<file path="config.mk">
export PLATFORM = asap7
export DESIGN_NAME = echo_timer
export DESIGN_NICKNAME = d
export VERILOG_FILES = /design/src/rtl/echo_timer_pkg.sv /design/src/rtl/echo_timer_sync_2ff.sv /design/src/rtl/echo_timer.sv
export SDC_FILE = /design/constraint.sdc
export NUM_CORES = 1
export LEC_CHECK = 0
export BUFFER_PORTS_ARGS = -buffer_cell BUFx2_ASAP7_75t_R
export CORE_MARGIN = 2
export CORE_UTILIZATION = 43
export CORNER = BC
export CTS_CLUSTER_DIAMETER = 5
export DETAILED_ROUTE_END_ITERATION = 16
export SLEW_MARGIN = 30
export SYNTH_ARGS = -nofsm -noshare
export SYNTH_HDL_FRONTEND = slang
export SYNTH_HIERARCHICAL = 1
export SYNTH_MINIMUM_KEEP_SIZE = 0
export SYNTH_SLANG_ARGS = --single-unit
</file>
<file path="constraint.sdc">
# times in ps, capacitances in fF
create_clock -name clk -period 280 [get_ports clk]
set_input_delay 42 -clock clk [delete_from_list [all_inputs] [get_ports clk]]
set_output_delay 42 -clock clk [all_outputs]
set_load 5 [all_outputs]
</file>
<file path="src/rtl/echo_timer_pkg.sv">
// -----------------------------------------------------------------------------
// echo_timer_pkg
// Shared definitions for the ultrasonic echo timer:
//   - counter width and default timing constants at 50 MHz
//   - FSM state encoding (3-bit)
//   - saturating increment helper used by the period counter
// -----------------------------------------------------------------------------
package echo_timer_pkg;

  localparam int unsigned CNT_W             = 24;
  localparam int unsigned TRIG_CYCLES_DEF   = 500;         // 10 us trigger pulse
  localparam int unsigned MAX_COUNT_DEF     = 12_500_000;  // echo timeout / saturation
  localparam int unsigned PERIOD_CYCLES_DEF = 3_000_000;   // 60 ms trigger-to-trigger

  typedef logic [CNT_W-1:0] count_t;

  typedef enum logic [2:0] {
    ST_IDLE    = 3'd0,
    ST_TRIG    = 3'd1,
    ST_WAIT_HI = 3'd2,
    ST_MEASURE = 3'd3,
    ST_HOLDOFF = 3'd4
  } state_e;

  // Increment that sticks at lim instead of wrapping.
  function automatic count_t sat_inc(input count_t v, input count_t lim);
    return (v >= lim) ? lim : v + 1'b1;
  endfunction

endpackage

</file>
<file path="src/rtl/echo_timer_sync_2ff.sv">
// -----------------------------------------------------------------------------
// sync_2ff
// Generic two-flop synchroniser for asynchronous inputs. Output lags the input
// by two clock cycles; both stages reset to 0.
// Ports:
//   clk  in          system clock
//   rst  in          synchronous, active-high reset
//   d_i  in  [W-1:0] asynchronous input
//   q_o  out [W-1:0] synchronised output
// -----------------------------------------------------------------------------
module sync_2ff #(
  parameter int unsigned WIDTH = 1
) (
  input  logic             clk,
  input  logic             rst,
  input  logic [WIDTH-1:0] d_i,
  output logic [WIDTH-1:0] q_o
);

  logic [WIDTH-1:0] meta_q;
  logic [WIDTH-1:0] sync_q;

  // NOTE: flops use non-blocking assignments so both stages sample the
  // pre-edge values; blocking here would collapse the chain into one flop.
  always_ff @(posedge clk) begin
    if (rst) begin
      meta_q <= '0;
      sync_q <= '0;
    end else begin
      meta_q <= d_i;
      sync_q <= meta_q;
    end
  end

  assign q_o = sync_q;

endmodule

</file>
<file path="src/rtl/echo_timer.sv">
// -----------------------------------------------------------------------------
// echo_timer
// Drives an ultrasonic ranger: emits a trigger pulse, then measures the echo
// high-time in clock cycles and reports it with a one-cycle valid strobe.
// Ports:
//   clk      in        system clock
//   rst      in        synchronous, active-high reset
//   enable   in        1 = measure continuously, 0 = stop after current cycle
//   echo     in        asynchronous sensor echo pin
//   trig     out       sensor trigger pin
//   value    out [23:0] last echo width in cycles, held until next valid
//   valid    out       one-cycle strobe, value updated in the same cycle
//   timeout  out       qualifies valid: no echo / echo too long
//   busy     out       1 in every state except IDLE
// -----------------------------------------------------------------------------
module echo_timer
  import echo_timer_pkg::*;
#(
  parameter int unsigned TRIG_CYCLES   = TRIG_CYCLES_DEF,
  parameter int unsigned MAX_COUNT     = MAX_COUNT_DEF,
  parameter int unsigned PERIOD_CYCLES = PERIOD_CYCLES_DEF
) (
  input  logic             clk,
  input  logic             rst,
  input  logic             enable,
  input  logic             echo,
  output logic             trig,
  output logic [CNT_W-1:0] value,
  output logic             valid,
  output logic             timeout,
  output logic             busy
);

  localparam count_t TRIG_LAST = count_t'(TRIG_CYCLES - 1);
  localparam count_t MAX_LAST  = count_t'(MAX_COUNT - 1);
  localparam count_t MAX_VAL   = count_t'(MAX_COUNT);
  localparam count_t PERIOD    = count_t'(PERIOD_CYCLES);

  logic   echo_s;
  state_e state_q, state_d;
  count_t cnt_q, cnt_d;       // phase counter: trigger, wait, width
  count_t per_q, per_d;       // cycles since trigger rise, 1 in first TRIG cycle
  logic   armed_q, armed_d;   // echo_s seen low in WAIT_HI, so a 1 is a real edge
  count_t value_q, value_d;
  logic   valid_q, valid_d;
  logic   timeout_q, timeout_d;
  logic   trig_q, busy_q;
  logic   hit_max;

  sync_2ff #(.WIDTH(1)) u_echo_sync (
    .clk (clk),
    .rst (rst),
    .d_i (echo),
    .q_o (echo_s)
  );

  // NOTE: every signal driven here gets a default before the case so no path
  // leaves one unassigned, which would otherwise infer a latch.
  always_comb begin
    state_d   = state_q;
    cnt_d     = cnt_q;
    per_d     = sat_inc(per_q, PERIOD);
    armed_d   = armed_q;
    value_d   = value_q;
    valid_d   = 1'b0;
    timeout_d = 1'b0;
    hit_max   = 1'b0;

    case (state_q)
      ST_IDLE: begin
        per_d = '0;
        cnt_d = '0;
        if (enable) begin
          state_d = ST_TRIG;
          per_d   = count_t'(1);
        end
      end
      ST_TRIG: begin
        armed_d = 1'b0;
        if (cnt_q >= TRIG_LAST) begin
          state_d = ST_WAIT_HI;
          cnt_d   = '0;
        end else begin
          cnt_d = cnt_q + 1'b1;
        end
      end
      ST_WAIT_HI: begin
        // This cycle is the first high cycle of the pulse, hence width 1.
        if (echo_s && armed_q) begin
          state_d = ST_MEASURE;
          cnt_d   = count_t'(1);
        end else if (cnt_q >= MAX_LAST) begin
          hit_max = 1'b1;
        end else begin
          cnt_d = cnt_q + 1'b1;
          if (!echo_s) armed_d = 1'b1;
        end
      end
      ST_MEASURE: begin
        if (!echo_s) begin
          value_d = cnt_q;
          valid_d = 1'b1;
          state_d = ST_HOLDOFF;
        end else if (cnt_q >= MAX_LAST) begin
          hit_max = 1'b1;
        end else begin
          cnt_d = cnt_q + 1'b1;
        end
      end
      ST_HOLDOFF: begin
        if (per_q >= PERIOD) begin
          if (enable) begin
            state_d = ST_TRIG;
            per_d   = count_t'(1);
            cnt_d   = '0;
          end else begin
            state_d = ST_IDLE;
          end
        end
      end
      default: state_d = ST_IDLE;
    endcase

    if (hit_max) begin
      value_d   = MAX_VAL;
      valid_d   = 1'b1;
      timeout_d = 1'b1;
      state_d   = ST_HOLDOFF;
    end
  end

  // trig and busy are registered from the next state so they line up with
  // state_q without a decode glitch on the pins.
  always_ff @(posedge clk) begin
    if (rst) begin
      state_q   <= ST_IDLE;
      cnt_q     <= '0;
      per_q     <= '0;
      armed_q   <= 1'b0;
      value_q   <= '0;
      valid_q   <= 1'b0;
      timeout_q <= 1'b0;
      trig_q    <= 1'b0;
      busy_q    <= 1'b0;
    end else begin
      state_q   <= state_d;
      cnt_q     <= cnt_d;
      per_q     <= per_d;
      armed_q   <= armed_d;
      value_q   <= value_d;
      valid_q   <= valid_d;
      timeout_q <= timeout_d;
      trig_q    <= (state_d == ST_TRIG);
      busy_q    <= (state_d != ST_IDLE);
    end
  end

  assign trig    = trig_q;
  assign value   = value_q;
  assign valid   = valid_q;
  assign timeout = timeout_q;
  assign busy    = busy_q;

endmodule

</file>
### Word level (Yosys, flattened, before mapping)

Index checks and enable logic that the tools add are counted.

| word-level totals | value |
|---|---|
| register bits after elaboration | 82 |

| cells by class | value |
|---|---|
| magnitude comparators | 3 |
| reductions and logical operators | 11 |
| add/subtract/negate cells | 2 |
| equality and inequality tests | 12 |
| mux-type cells | 35 |
| bitwise gates (word level) | 1 |

Operators by type and width:

| cell | number |
|---|---|
| 24-bit 2-to-1 mux | 12 |
| 24-bit case mux with 5 select lines | 1 |
| 24-bit by 1-bit adder with 24-bit output (second input constant) | 2 |
| 24-bit case mux with 2 select lines | 1 |
| 24-bit by 22-bit >= comparator with 1-bit output (second input constant) | 1 |
| 24-bit >= comparator (second input constant) | 1 |
| 24-bit by 9-bit >= comparator with 1-bit output (second input constant) | 1 |
| 3-bit 2-to-1 mux | 6 |
| 3-bit case mux with 5 select lines | 1 |
| 1-bit 2-to-1 mux | 12 |
| 2-bit != test (second input constant) | 6 |
| 4-bit AND reduction | 2 |
| 3-bit by 1-bit == test with 1-bit output (second input constant) | 2 |
| 3-bit by 2-bit == test with 1-bit output (second input constant) | 2 |
| 5-bit nonzero test | 1 |
| 1-bit case mux with 2 select lines | 2 |
| 2-bit AND reduction | 2 |
| 2-bit nonzero test | 2 |
| 3-bit == test (second input constant) | 1 |
| 3-bit logical NOT | 1 |
| 3-bit nonzero test | 1 |
| 2-bit by 1-bit != test with 1-bit output (second input constant) | 1 |
| 2-bit OR reduction | 1 |
| 1-bit logical AND | 1 |
| 1-bit inverter | 1 |

### Logic depth before layout (Yosys ltp)

Gate-level depths: netlist of run 1.

| depth | value |
|---|---|
| depth after elaboration | 6 |
| mapped depth | 9 |
| gate-level depth less buffers | 7 |

### Cells and area by module

The synthesis of run 1 kept the hierarchy.

Modules (own cells, without submodules):

| module | cells each | area each (um^2) | times used | seq. area each (um^2) |
|---|---|---|---|---|
| echo_timer | 499 | 64.414 | 1 | 22.745 |
| sync_2ff | 6 | 0.919 | 1 | 0.583 |

### Worst setup path after synthesis of run 1

No wires, ideal clock.

| path | value |
|---|---|
| path type | reg-to-reg |
| from | register per_q[0] |
| to | register per_q[16] |
| data arrival time | 228.0 ps |
| setup slack | 36.9 ps |
| setup time | 15.1 ps |
| cell stages (with the launch flop) | 7 |
| path buffers | 0 |
| cell sequence | DFFHQNx1 -> OR4x1 -> OR5x1 -> OR3x1 -> OR3x1 -> XOR2x2 -> OA21x2 |

| on the way | value |
|---|---|
| cells in the longest elaborated chain, start to end | 5 |

RTL lines:

| what | line | text |
|---|---|---|
| start: declaration | echo_timer.sv:42 | `count_t per_q, per_d;` |
| start signal: assignment | echo_timer.sv:148 | `per_q <= per_d;` |
| 24-bit by 1-bit adder with 24-bit output / 24-bit by 22-bit >= comparator with 1-bit output (equally long branches) | echo_timer_pkg.sv:27, echo_timer.sv:111 |  |
| 24-bit 2-to-1 mux | echo_timer_pkg.sv:27 | `return (v >= lim) ? lim : v + 1'b1;` |
| 24-bit 2-to-1 mux | echo_timer.sv:112 | `if (enable) begin` |
| 24-bit 2-to-1 mux | echo_timer.sv:111 | `if (per_q >= PERIOD) begin` |
| 24-bit case mux with 2 select lines (*) | echo_timer.sv:69 | `case (state_q)` |

Mark *: on every way between the ends. The rest lies on a longest branch, timed or not.
A chain may end at the register's enable or synchronous reset.

### Worst setup path after layout of run 1

| path | value |
|---|---|
| from | register cnt_q[0] |
| to | register cnt_q[16] |

| on the way | value |
|---|---|
| cells in the longest elaborated chain, start to end | 4 |

RTL lines:

| what | line | text |
|---|---|---|
| start: declaration | echo_timer.sv:41 | `count_t cnt_q, cnt_d;` |
| start signal: assignment | echo_timer.sv:147 | `cnt_q <= cnt_d;` |
| 24-bit by 1-bit adder with 24-bit output / 24-bit >= comparator (equally long branches) | n/a |  |
| 24-bit 2-to-1 mux | echo_timer.sv:92, echo_timer.sv:104 |  |
| 24-bit 2-to-1 mux (on tied branches) | echo_timer.sv:100, echo_timer.sv:89 |  |
| 24-bit case mux with 5 select lines (*) | echo_timer.sv:69 |  |

Mark *: on every way between the ends. The rest lies on a longest branch, timed or not. The select of a mux whose other input is x is not followed.

==> summary.txt, run 1 <==
GRT
  • Via count of the first global-routing pass: ~4200
  • Global route total overflow: 0
  • Global-route wire length before repair: 2.040 mm
  • GRT Total Usage: under 10%
  • Pin count of the biggest net entering global routing: 26

Yosys
  • Portion of synthesized cell area occupied by the leading cell type: a little over a third
  • Net count after synthesis: 509
  • Most frequently used flop master after synthesis: DFFHQNx1
  • Top cells by area in the synthesized netlist: DFFHQNx1 (36%), AND2x2 (5.1%), INVx1 (4.6%)
  • Area leader, netlist: DFFHQNx1
  • Most common cell in the synthesized netlist: DFFHQNx1
  • Per-instance average area after synthesis: 0.1294 um^2
  • Yosys warns: 33
  • Most numerous cell types in the synthesized netlist: DFFHQNx1 (80), INVx1 (68), AND2x2 (38)
  • Flip-flop and latch count after synthesis: 80
  • Fraction of registers with async set or reset after synthesis: 0%
  • Synth Cell Area: 65.33 um^2
  • Cells after synthesis: 505
  • Proportion of synthesized chip area in sequential cells: 35.71%
  • Synth unique cells: 37

Floorplan
  • Initial standard-cell utilization of the core: between 40% and 50%
  • Placeable core region: around 150 um^2
  • I/O pin cnt: 32
  • Height of the chip: 16.33 um
  • DIE AREA: approximately 270 um^2
  • Die width: roughly 16 um
  • Cell row count: 45

Finish
  • Number of inserted filler cells in the final layout: 782
  • Nets: 533
  • FF/Latch Area: 23.33 um^2
  • ANT cells: 0
  • Area delta synth->final: 7.900%
  • Layout cell share with drive strength beyond 1: ~34%
  • Area of combinational cells with multiple inputs: 36.22 um^2

Clock tree
  • Number of clock buffers inserted by TritonCTS: 9
  • Root cell of the clock tree: BUFx4
  • Hold-fix buffer count after cts: 0
  • Clock latency at the later pin of the worst-skew pair: 48 ps
  • Post-CTS Resized: 0
  • Max H-tree Level: 3
  • Maximum clock insertion buffer count: 2
  • CTS tree: done
  • Post-CTS setup buffer count: 0
  • Clock transition at the registers of the reported paths: roughly 18 ps
  • Clock net sink count: 80

STA
  • Slew Viols, Final: 0
  • Slew at the pin closest to its max-slew limit: 88.43 ps
  • Largest clock skew in the final design: approximately 3.2 ps
  • Fin crit period: 254.2 ps
  • # setup viols final: 0
  • Final-layout worst hold slack: 5.460 ps
  • Max frequency: ~3900 MHz
  • Final-report hold violation count: 0
  • Slew HR: 72.37%
  • Setup repair after global routing missed its margin: false
  • Final worst-path cycle share: 90.78%
  • Total negative setup slack: 0 ps

Pwr
  • Static leakage: 0.04472 uW
  • IR Drop Worst-Case VDD: between 2000 and 3000 uV
  • PwrDens: around 11000 nW/um^2
  • Overall power after layout: 764.9 uW

Route
  • DRC: 0
  • Starting DRT DRC Count: 101
  • Wire length on M4: 69 um
  • Detailed Routing Iterations Pass 1: 4
  • Routed M2 length: ~540 um
  • Final ANT Viol Nets: 0
  • Routed wire length: 1.237 mm
  • Post-detailed-route wirelength per cell: between 1.5 and 2 um
  • Routed via count divided by cell count: 7.106
  • Total via count after detailed routing: 4420
  • Routed wl M3: 607 um

Outcome
  • Result of the run: finished clean

Flow run
  • Number of max-capacitance violations reported: 0

Placement
  • Dpl hpwl: roughly 920 um
  • Port buffer count: 31
  • GP Congestion: 0.5644

Worst setup path
  • Worst Path Max Fanout: 10
  • Startpoint type of the worst setup path: flop
  • Data required time at the worst endpoint: 326 ps
  • Critical path capture point type: flop
  • Cell with the most instances on the worst path: OA21x2
  • Bufs and invs on worst path: 0
  • Cell chain of the critical path: OR4x1 -> OR3x1 -> OR5x1 -> OR3x2 -> OA21x2 -> OA21x2
  • Delay-heaviest family, CP: simple AND/OR/NAND/NOR gates
  • Critical path's largest stage delay: ~57 ps
  • Arrival time at the worst endpoint: 300 ps
  • Critical path type: reg -> reg
  • Critical Path Slowest Stage Cell: DFFHQNx1

Min path
  • HP Class: in -> reg
==> cell families (layout without fill, tap and decap cells) <==
kind of cell | Yosys count | count (layout) | share of synthesized area (%)
buf+inv | 102 | 129 | 8.860
xor+xnor | 10 | 10 | 2.477
simple gates | 185 | 185 | 27.09
flops | 80 | 80 | 35.71
compound gates | 128 | 128 | 25.86
==> path summary, 6_finish.rpt <==
path | startpoint | to | slack (ps) | depth (start not counted)
worst max-delay path | cnt_q[0] | cnt_q[16] | 26 | 6
worst max register to register | cnt_q[0] | cnt_q[16] | 26 | 6
worst min-delay path | echo | u_echo_sync/meta_q | 5 | 2
worst min register to register | u_echo_sync/meta_q | u_echo_sync/q_o | 33 | 1
==> flip-flops by register name, summed over array words and instances (netlist names) <==
| name | flops |
|---|---|
| cnt_q | 24 |
| value | 24 |
| trig | 1 |
| u_echo_sync/q_o | 1 |
| busy | 1 |
| armed_q | 1 |
| timeout | 1 |
| per_q | 22 |
| u_echo_sync/meta_q | 1 |
| valid | 1 |
| state_q | 3 |
==> layer usage <==
metal / vias to the layer above / global-route usage, % / share of wire (%)
M6: 0 / 0 / 0
M3: 183 / 11.65 / 49
M4: 28 / 1.716 / 5.6
M2: 2408 / 13.43 / 43
M7: - / 0 / 0
M5: 0 / 1.192 / 1.7
M1: 1801 / - / -
==> power by group <==
group / switching (uW) / internal, uW / total (uW) / leakage [uW]
clock: 147 / 145 / 292 / 0.00140
sequential: 3.57 / 432 / 436 / 0.0132
combinational: 23.9 / 13.6 / 37.5 / 0.0302
==> cells in the final DEF (no fill, tap or decap), drive strengths merged, types with 11 or more instances in the layout <==
| cell | count |
|---|---|
| DFFHQN | 80 |
| INV | 70 |
| BUF | 59 |
| AND2 | 40 |
| AND3 | 27 |
| OA21 | 26 |
| AO21 | 24 |
| OR3 | 22 |
| NOR2 | 18 |
| AOI211 | 16 |
| NAND2 | 16 |
| OR2 | 15 |
| AOI21 | 15 |
| OR4 | 14 |
| OAI21 | 13 |
| AND5 | 11 |
==> area by class of cell <==
type                       count  area share, %
tap                           90          3.723
multi-input combinational    323          51.38
sequential                    80          33.09
clock inverter                 1         0.1448
timing repair buffer          46          5.067
inverter                      69          4.302
clock buffer                  13          2.296
==> per-stage QoR <==
stage          std cells  utilization [%]  worst slack [ps]  area, um^2
2_1_floorplan        505                -             36.89       65.33
3_3_place_gp         608            46.18             28.44       68.77
3_5_place_dp         608            46.18             27.12       68.77
4_1_cts              622            47.33             27.97       70.49
5_1_grt              622            47.33             17.37       70.49
6_report             622            47.33             25.80       70.49
No activity file was read; power rests on OpenSTA's default activity.
==> inputs of run 2 (changes only) <==
REMOVE_ABC_BUFFERS = 1   (was not set)
==> summary.txt, run 2 (synthesis gave the netlist of run 1 again) <==
Outcome
  • Result of the run: finished clean (unchanged)

Finish
  • Area delta synth->final: 8.346% (was 7.900%)
  • Nets: 537 (was 533)
  • Post-route core utilization: 47.53% (was 47.33%)
  • ANT cells: 0 (unchanged)
  • Design Area, Final: 70.79 um^2 (was 70.49 um^2)
  • Commonest cells after routing, fill and taps aside: DFFHQNx1 (80), INVx1 (68), AND2x2 (38), BUFx2 (32), AND3x1 (27) (was DFFHQNx1 (80), INVx1 (68), AND2x2 (38), BUFx2 (31), AND3x1 (27))
  • FF/Latch Area: 23.33 um^2 (unchanged)
  • Area of combinational cells with multiple inputs: 36.22 um^2 (unchanged)
  • Number of inserted filler cells in the final layout: 784 (was 782)
  • Commonest non-fill, non-tap cell in the layout: DFFHQNx1 (unchanged)
  • Layout cell share with drive strength beyond 1: 34.76% (was 34.02%)

Floorplan
  • Die width: 16.33 um (unchanged)
  • I/O pin cnt: 32 (unchanged)
  • DIE AREA: 266.5 um^2 (unchanged)
  • Height of the chip: 16.33 um (unchanged)
  • Cell row count: 45 (unchanged)
  • Placeable core region: 148.9 um^2 (unchanged)
  • Initial standard-cell utilization of the core: 43.87% (unchanged)

Pwr
  • Static leakage: 0.04502 uW (was 0.04472 uW)
  • PwrDens: 10620 nW/um^2 (was 10850 nW/um^2)
  • IR Drop Worst-Case VDD: 2622 uV (was 2900 uV)
  • Overall power after layout: 751.6 uW (was 764.9 uW)

GRT
  • GRT Total Usage: 5.927% (was 5.796%)
  • Pin count of the biggest net entering global routing: 26 (unchanged)
  • Global-route wire length before repair: 2.033 mm (was 2.040 mm)
  • Global route total overflow: 0 (unchanged)
  • Via count of the first global-routing pass: 4237 (was 4230)

Route
  • Routed wire length: 1.278 mm (was 1.237 mm)
  • DRC: 0 (unchanged)
  • Starting DRT DRC Count: 88 (was 101)
  • Final ANT Viol Nets: 0 (unchanged)
  • Post-detailed-route wirelength per cell: 2.035 um (was 1.989 um)
  • Detailed Routing Iterations Pass 1: 4 (unchanged)
  • Total via count after detailed routing: 4470 (was 4420)
  • Routed via count divided by cell count: 7.118 (was 7.106)

STA
  • Slew HR: 66.29% (was 72.37%)
  • Final-report hold violation count: 0 (unchanged)
  • Setup slack after layout: 27.35 ps (was 25.80 ps)
  • Slew Viols, Final: 0 (unchanged)
  • Max frequency: 3958 MHz (was 3934 MHz)
  • Fin crit period: 252.7 ps (was 254.2 ps)
  • Slew at the pin closest to its max-slew limit: 107.9 ps (was 88.43 ps)
  • Setup repair after global routing missed its margin: false (unchanged)
  • Final worst-path cycle share: 90.23% (was 90.78%)
  • Largest clock skew in the final design: 3.495 ps (was 3.200 ps)
  • # setup viols final: 0 (unchanged)

Placement
  • Port buffer count: 31 (unchanged)
  • Dpl hpwl: 930.1 um (was 917.2 um)
  • Setup WS pre-CTS: 27.21 ps (was 27.12 ps)
  • Placed Area: 69.12 um^2 (was 68.77 um^2)
  • GP Congestion: 0.5463 (was 0.5644)

Clock tree
  • CTS tree: done (unchanged)
  • Clock net sink count: 80 (unchanged)
  • Clock transition at the registers of the reported paths: 18 ps (about the same)
  • Number of clock buffers inserted by TritonCTS: 9 (unchanged)
  • Root cell of the clock tree: BUFx4 (unchanged)
  • Clock latency at the later pin of the worst-skew pair: 49 ps (was 48 ps)
  • Post-CTS setup buffer count: 0 (unchanged)
  • Maximum clock insertion buffer count: 2 (unchanged)
  • Post-CTS Resized: 0 (unchanged)
  • Hold-fix buffer count after cts: 0 (unchanged)
  • Max H-tree Level: 3 (unchanged)

Worst setup path
  • Worst Path Max Fanout: 15 (was 10)
  • Arrival time at the worst endpoint: 294 ps (was 300 ps)
  • Critical path type: reg -> reg (unchanged)
  • Critical path capture point type: flop (unchanged)
  • R2R depth: 7 (was 6)
  • Startpoint type of the worst setup path: flop (unchanged)
  • Data required time at the worst endpoint: 321 ps (was 326 ps)

Min path
  • Hold Path Stages: 2 (unchanged)
  • HP Class: in -> reg (unchanged)

Flow run
  • Number of max-capacitance violations reported: 0 (unchanged)
## run 2: cell types whose count changed in the layout (fill, tap and decap cells not counted)
cell / previous run / this run
BUFx12: 2 / 1
BUFx2: 31 / 32
BUFx3: 15 / 19
BUFx4f: 2 / 1
INVx3: 0 / 3
## run 2: critical path, cell delays in order, from the launching register on
cell,delay [ps]
DFFHQNx1,47
OR4x1,30
OR5x1,42
OR3x2,32
NAND2x2,24
BUFx3,27
AO31x2,19
OA211x2,19
## run 2: path summary, 6_finish.rpt
| check | startpoint | endpoint | slack (ps) |
|---|---|---|---|
| max | per_q[19] | cnt_q[19] | 27 |
| min | echo | u_echo_sync/meta_q | 5 |
| max reg2reg | per_q[19] | cnt_q[19] | 27 |
| min reg2reg | u_echo_sync/meta_q | u_echo_sync/q_o | 34 |
## run 2: final cells by class
| class | instances | area share, % |
|---|---|---|
| inverter | 69 | 4.284 |
| timing repair buffer | 50 | 5.541 |
| tap | 90 | 3.708 |
| clock inverter | 4 | 0.4531 |
| clock buffer | 12 | 1.895 |
| sequential | 80 | 32.96 |
| multi-input combinational | 323 | 51.16 |
## run 2: stage by stage
step	cells	TNS, ps	hold WS, ps
2_1_floorplan	472	-1163	32.41
3_3_place_gp	612	0	33.48
3_5_place_dp	612	0	34.30
4_1_cts	628	0	2.432
5_1_grt	628	0	0.4588
6_report	628	0	4.885
## run 2: metal layers
metal | track usage (%) | up-vias | wire length [um]
M1 | - | 1811 | -
M4 | 1.672 | 39 | 88
M5 | 2.062 | 0 | 39
M3 | 12.28 | 201 | 645
M7 | 0 | - | 0
M2 | 12.64 | 2419 | 505
M6 | 0 | 0 | 0
## run 2: power breakdown
part	switching, uW	internal [uW]	total [uW]
Clock	155	122	278
Sequential	3.46	432	435
Combinational	24.6	14.0	38.6
Total	184	568	752
==> inputs of run 3 (changes only) <==
ABC_AREA = 1   (was not set)
==> summary.txt, run 3 <==
Worst setup path
  • Critical Path Slowest Stage Cell: DFFHQNx1 (unchanged)
  • Startpoint type of the worst setup path: flop (unchanged)
  • Worst Path Max Fanout: 10 (was 15)
  • Bufs and invs on worst path: 4 (was 1)
  • Arrival time at the worst endpoint: 294 ps (about the same)
  • Critical path capture point type: flop (unchanged)
  • Delay-heaviest family, CP: buffers and inverters (was simple AND/OR/NAND/NOR gates)
  • Data required time at the worst endpoint: 317 ps (was 321 ps)
  • Critical path's largest stage delay: 63 ps (was 47 ps)
  • Cell chain of the critical path: INVx5 -> NOR2x2 -> NAND2x1 -> NOR2x1 -> INVx1 -> OAI21x1 -> NOR2x2 -> AOI21x1 -> INVx3 -> BUFx3 -> AOI21x1 (was OR4x1 -> OR5x1 -> OR3x2 -> NAND2x2 -> BUFx3 -> AO31x2 -> OA211x2)
  • Critical path type: reg -> reg (unchanged)

STA
  • Largest clock skew in the final design: 4.076 ps (was 3.495 ps)
  • Final-report hold violation count: 0 (unchanged)
  • Max frequency: 3898 MHz (was 3958 MHz)
  • Setup slack after layout: 23.43 ps (was 27.35 ps)
  • Slew HR: 62.00% (was 66.29%)
  • Final worst-path cycle share: 91.63% (was 90.23%)
  • Slew Viols, Final: 0 (unchanged)
  • Total negative setup slack: 0 ps (unchanged)
  • Setup repair after global routing missed its margin: false (unchanged)
  • Slew at the pin closest to its max-slew limit: 121.6 ps (was 107.9 ps)
  • # setup viols final: 0 (unchanged)
  • Fin crit period: 256.6 ps (was 252.7 ps)

Yosys
  • Synth unique cells: 31 (was 37)
  • Flip-flop and latch count after synthesis: 80 (unchanged)
  • Fraction of registers with async set or reset after synthesis: 0% (unchanged)
  • Cells after synthesis: 609 (was 505)
  • Yosys warns: 33 (unchanged)
  • Proportion of synthesized chip area in sequential cells: 32.47% (was 35.71%)
  • Per-instance average area after synthesis: 0.1180 um^2 (was 0.1294 um^2)
  • Most frequently used flop master after synthesis: DFFHQNx1 (unchanged)
  • Area leader, netlist: DFFHQNx1 (unchanged)
  • Synth Cell Area: 71.85 um^2 (was 65.33 um^2)
  • Portion of synthesized cell area occupied by the leading cell type: 32.47% (was 35.71%)
  • Top cells by area in the synthesized netlist: DFFHQNx1 (32%), NOR2x1 (11%), NAND2x1 (7.5%) (was DFFHQNx1 (36%), AND2x2 (5.1%), INVx1 (4.6%))
  • Most numerous cell types in the synthesized netlist: INVx1 (91), NOR2x1 (91), DFFHQNx1 (80) (was DFFHQNx1 (80), INVx1 (68), AND2x2 (38))

Clock tree
  • Root cell of the clock tree: BUFx4 (unchanged)
  • Number of clock buffers inserted by TritonCTS: 9 (unchanged)
  • Max H-tree Level: 3 (unchanged)
  • CTS tree: done (unchanged)
  • Clock net sink count: 80 (unchanged)
  • Hold-fix buffer count after cts: 0 (unchanged)
  • Clock latency at the later pin of the worst-skew pair: 49 ps (about the same)
  • Clock transition at the registers of the reported paths: 19 ps (was 18 ps)
  • Maximum clock insertion buffer count: 2 (unchanged)
  • Post-CTS Resized: 0 (unchanged)
  • Post-CTS setup buffer count: 0 (unchanged)

Floorplan
  • Placeable core region: 163.1 um^2 (was 148.9 um^2)
  • Cell row count: 47 (was 45)
  • Initial standard-cell utilization of the core: 44.05% (was 43.87%)
  • I/O pin cnt: 32 (unchanged)
  • Die width: 16.93 um (was 16.33 um)
  • Height of the chip: 16.93 um (was 16.33 um)
  • DIE AREA: 286.5 um^2 (was 266.5 um^2)

Route
  • Detailed Routing Iterations Pass 1: 4 (unchanged)
  • Starting DRT DRC Count: 48 (was 88)
  • Routed via count divided by cell count: 6.246 (was 7.118)
  • Final ANT Viol Nets: 0 (unchanged)
  • DRC: 0 (unchanged)
  • Post-detailed-route wirelength per cell: 1.720 um (was 2.035 um)
  • Total via count after detailed routing: 4641 (was 4470)
  • Routed wire length: 1.278 mm (unchanged)

Placement
  • GP Congestion: 0.5626 (was 0.5463)
  • Setup WS pre-CTS: 19.64 ps (was 27.21 ps)
  • Dpl hpwl: 1.005 mm (was 930.1 um)
  • Port buffer count: 31 (unchanged)

GRT
  • GRT Total Usage: 5.679% (was 5.927%)
  • Via count of the first global-routing pass: 4365 (was 4237)
  • M4 track utilization from global routing: 2.044% (was 1.672%)
  • Pin count of the biggest net entering global routing: 49 (was 26)
  • Global-route wire length before repair: 2.115 mm (was 2.033 mm)
  • Busiest layer in global routing: M2 (unchanged)
  • Global route total overflow: 0 (unchanged)
  • Fraction of M2 tracks used by global routing: 13.84% (was 12.64%)
  • M3 global-route usage: 10.51% (was 12.28%)

Pwr
  • Static leakage: 0.04995 uW (was 0.04502 uW)
  • IR Drop Worst-Case VDD: 3048 uV (was 2622 uV)
  • PwrDens: 10270 nW/um^2 (was 10620 nW/um^2)

Finish
  • Nets: 648 (was 537)
  • ANT cells: 0 (unchanged)
  • Layout cell share with drive strength beyond 1: 24.19% (was 34.76%)
  • Area delta synth->final: 8.970% (was 8.346%)
  • Commonest cells after routing, fill and taps aside: INVx1 (91), NOR2x1 (91), DFFHQNx1 (80), NAND2x1 (62) (was DFFHQNx1 (80), INVx1 (68), AND2x2 (38), BUFx2 (32), AND3x1 (27))

Outcome
  • Result of the run: finished clean (unchanged)

Flow run
  • Number of max-capacitance violations reported: 0 (unchanged)

Min path
  • HP Class: in -> reg (unchanged)
==> run 3: changes by cell type after synthesis, sizes merged, moves of 14 or more <==
cell / delta
AO21: +21
AOI21: +30
AOI211: -16
INV: +31
NAND2: +49
NOR2: +85
OA21: -14
OR3: -21
OR4: -14
==> run 3: path summary, 6_finish.rpt <==
kind / startpoint / cells after the start / slack [ps] / to
setup / recovery: cnt_q[22] / 11 / 23 / value[20]
hold / removal: echo / 3 / 3 / u_echo_sync/meta_q
setup reg to reg: cnt_q[22] / 11 / 23 / value[20]
hold reg to reg: u_echo_sync/meta_q / 1 / 38 / u_echo_sync/q_o
==> run 3: final cells by class <==
type	instances	area (um^2)
Multi-Input combinational cell	406	41.71
Clock buffer	14	1.852
Tap cell	94	2.741
Sequential cell	80	23.33
Timing Repair Buffer	47	3.660
Fill cell	867	84.80
Clock inverter	2	0.3937
Inverter	100	4.607
==> run 3: where the power goes <==
part,internal (uW),switching [uW]
combinational,12.6,25.3
sequential,431,2.86
clock,171,161
==> run 3: metrics by stage <==
stage / std cells / total power, uW / util (%) / hold slack [ps] / area, um^2
finish: 743 / 804.1 / 48.01 / 2.586 / 78.29
global route: 743 / 823.2 / 48.01 / 0.2229 / 78.29
CTS: 743 / 810.6 / 48.01 / 0.3083 / 78.29
detailed placement: 727 / 489.4 / 46.63 / 37.90 / 76.05
global placement: 727 / 489.2 / 46.63 / 37.23 / 76.05
floorplan: 586 / 478.1 / - / 35.80 / 69.65
==> run 3: routing by layer <==
metal | up-vias | wire [um]
M1 | 1970 | -
M2 | 2492 | 581
M3 | 145 | 584
M4 | 32 | 87
M5 | 2 | 24
M6 | 0 | 0
M7 | - | 0
==> run 3: logic make-up (layout without fill, tap and decap cells) <==
kind of cell | count (synthesis) | after routing | share of synthesized area (%)
AOI/OAI and AO/OA | 127 | 127 | 18.55
xor gates and xnor gates | 11 | 11 | 2.455
DFF | 80 | 80 | 32.47
and+or+nand+nor | 268 | 268 | 37.05
buffers and inverters | 123 | 163 | 9.476
==> run 3: worst reg2reg max path: stages, from the launching register on <==
cell	delay, ps
DFFHQNx1	63
INVx5	15
NOR2x2	9
NAND2x1	8
NOR2x1	11
INVx1	9
OAI21x1	13
NOR2x2	22
AOI21x1	36
INVx3	17
BUFx3	27
AOI21x1	14
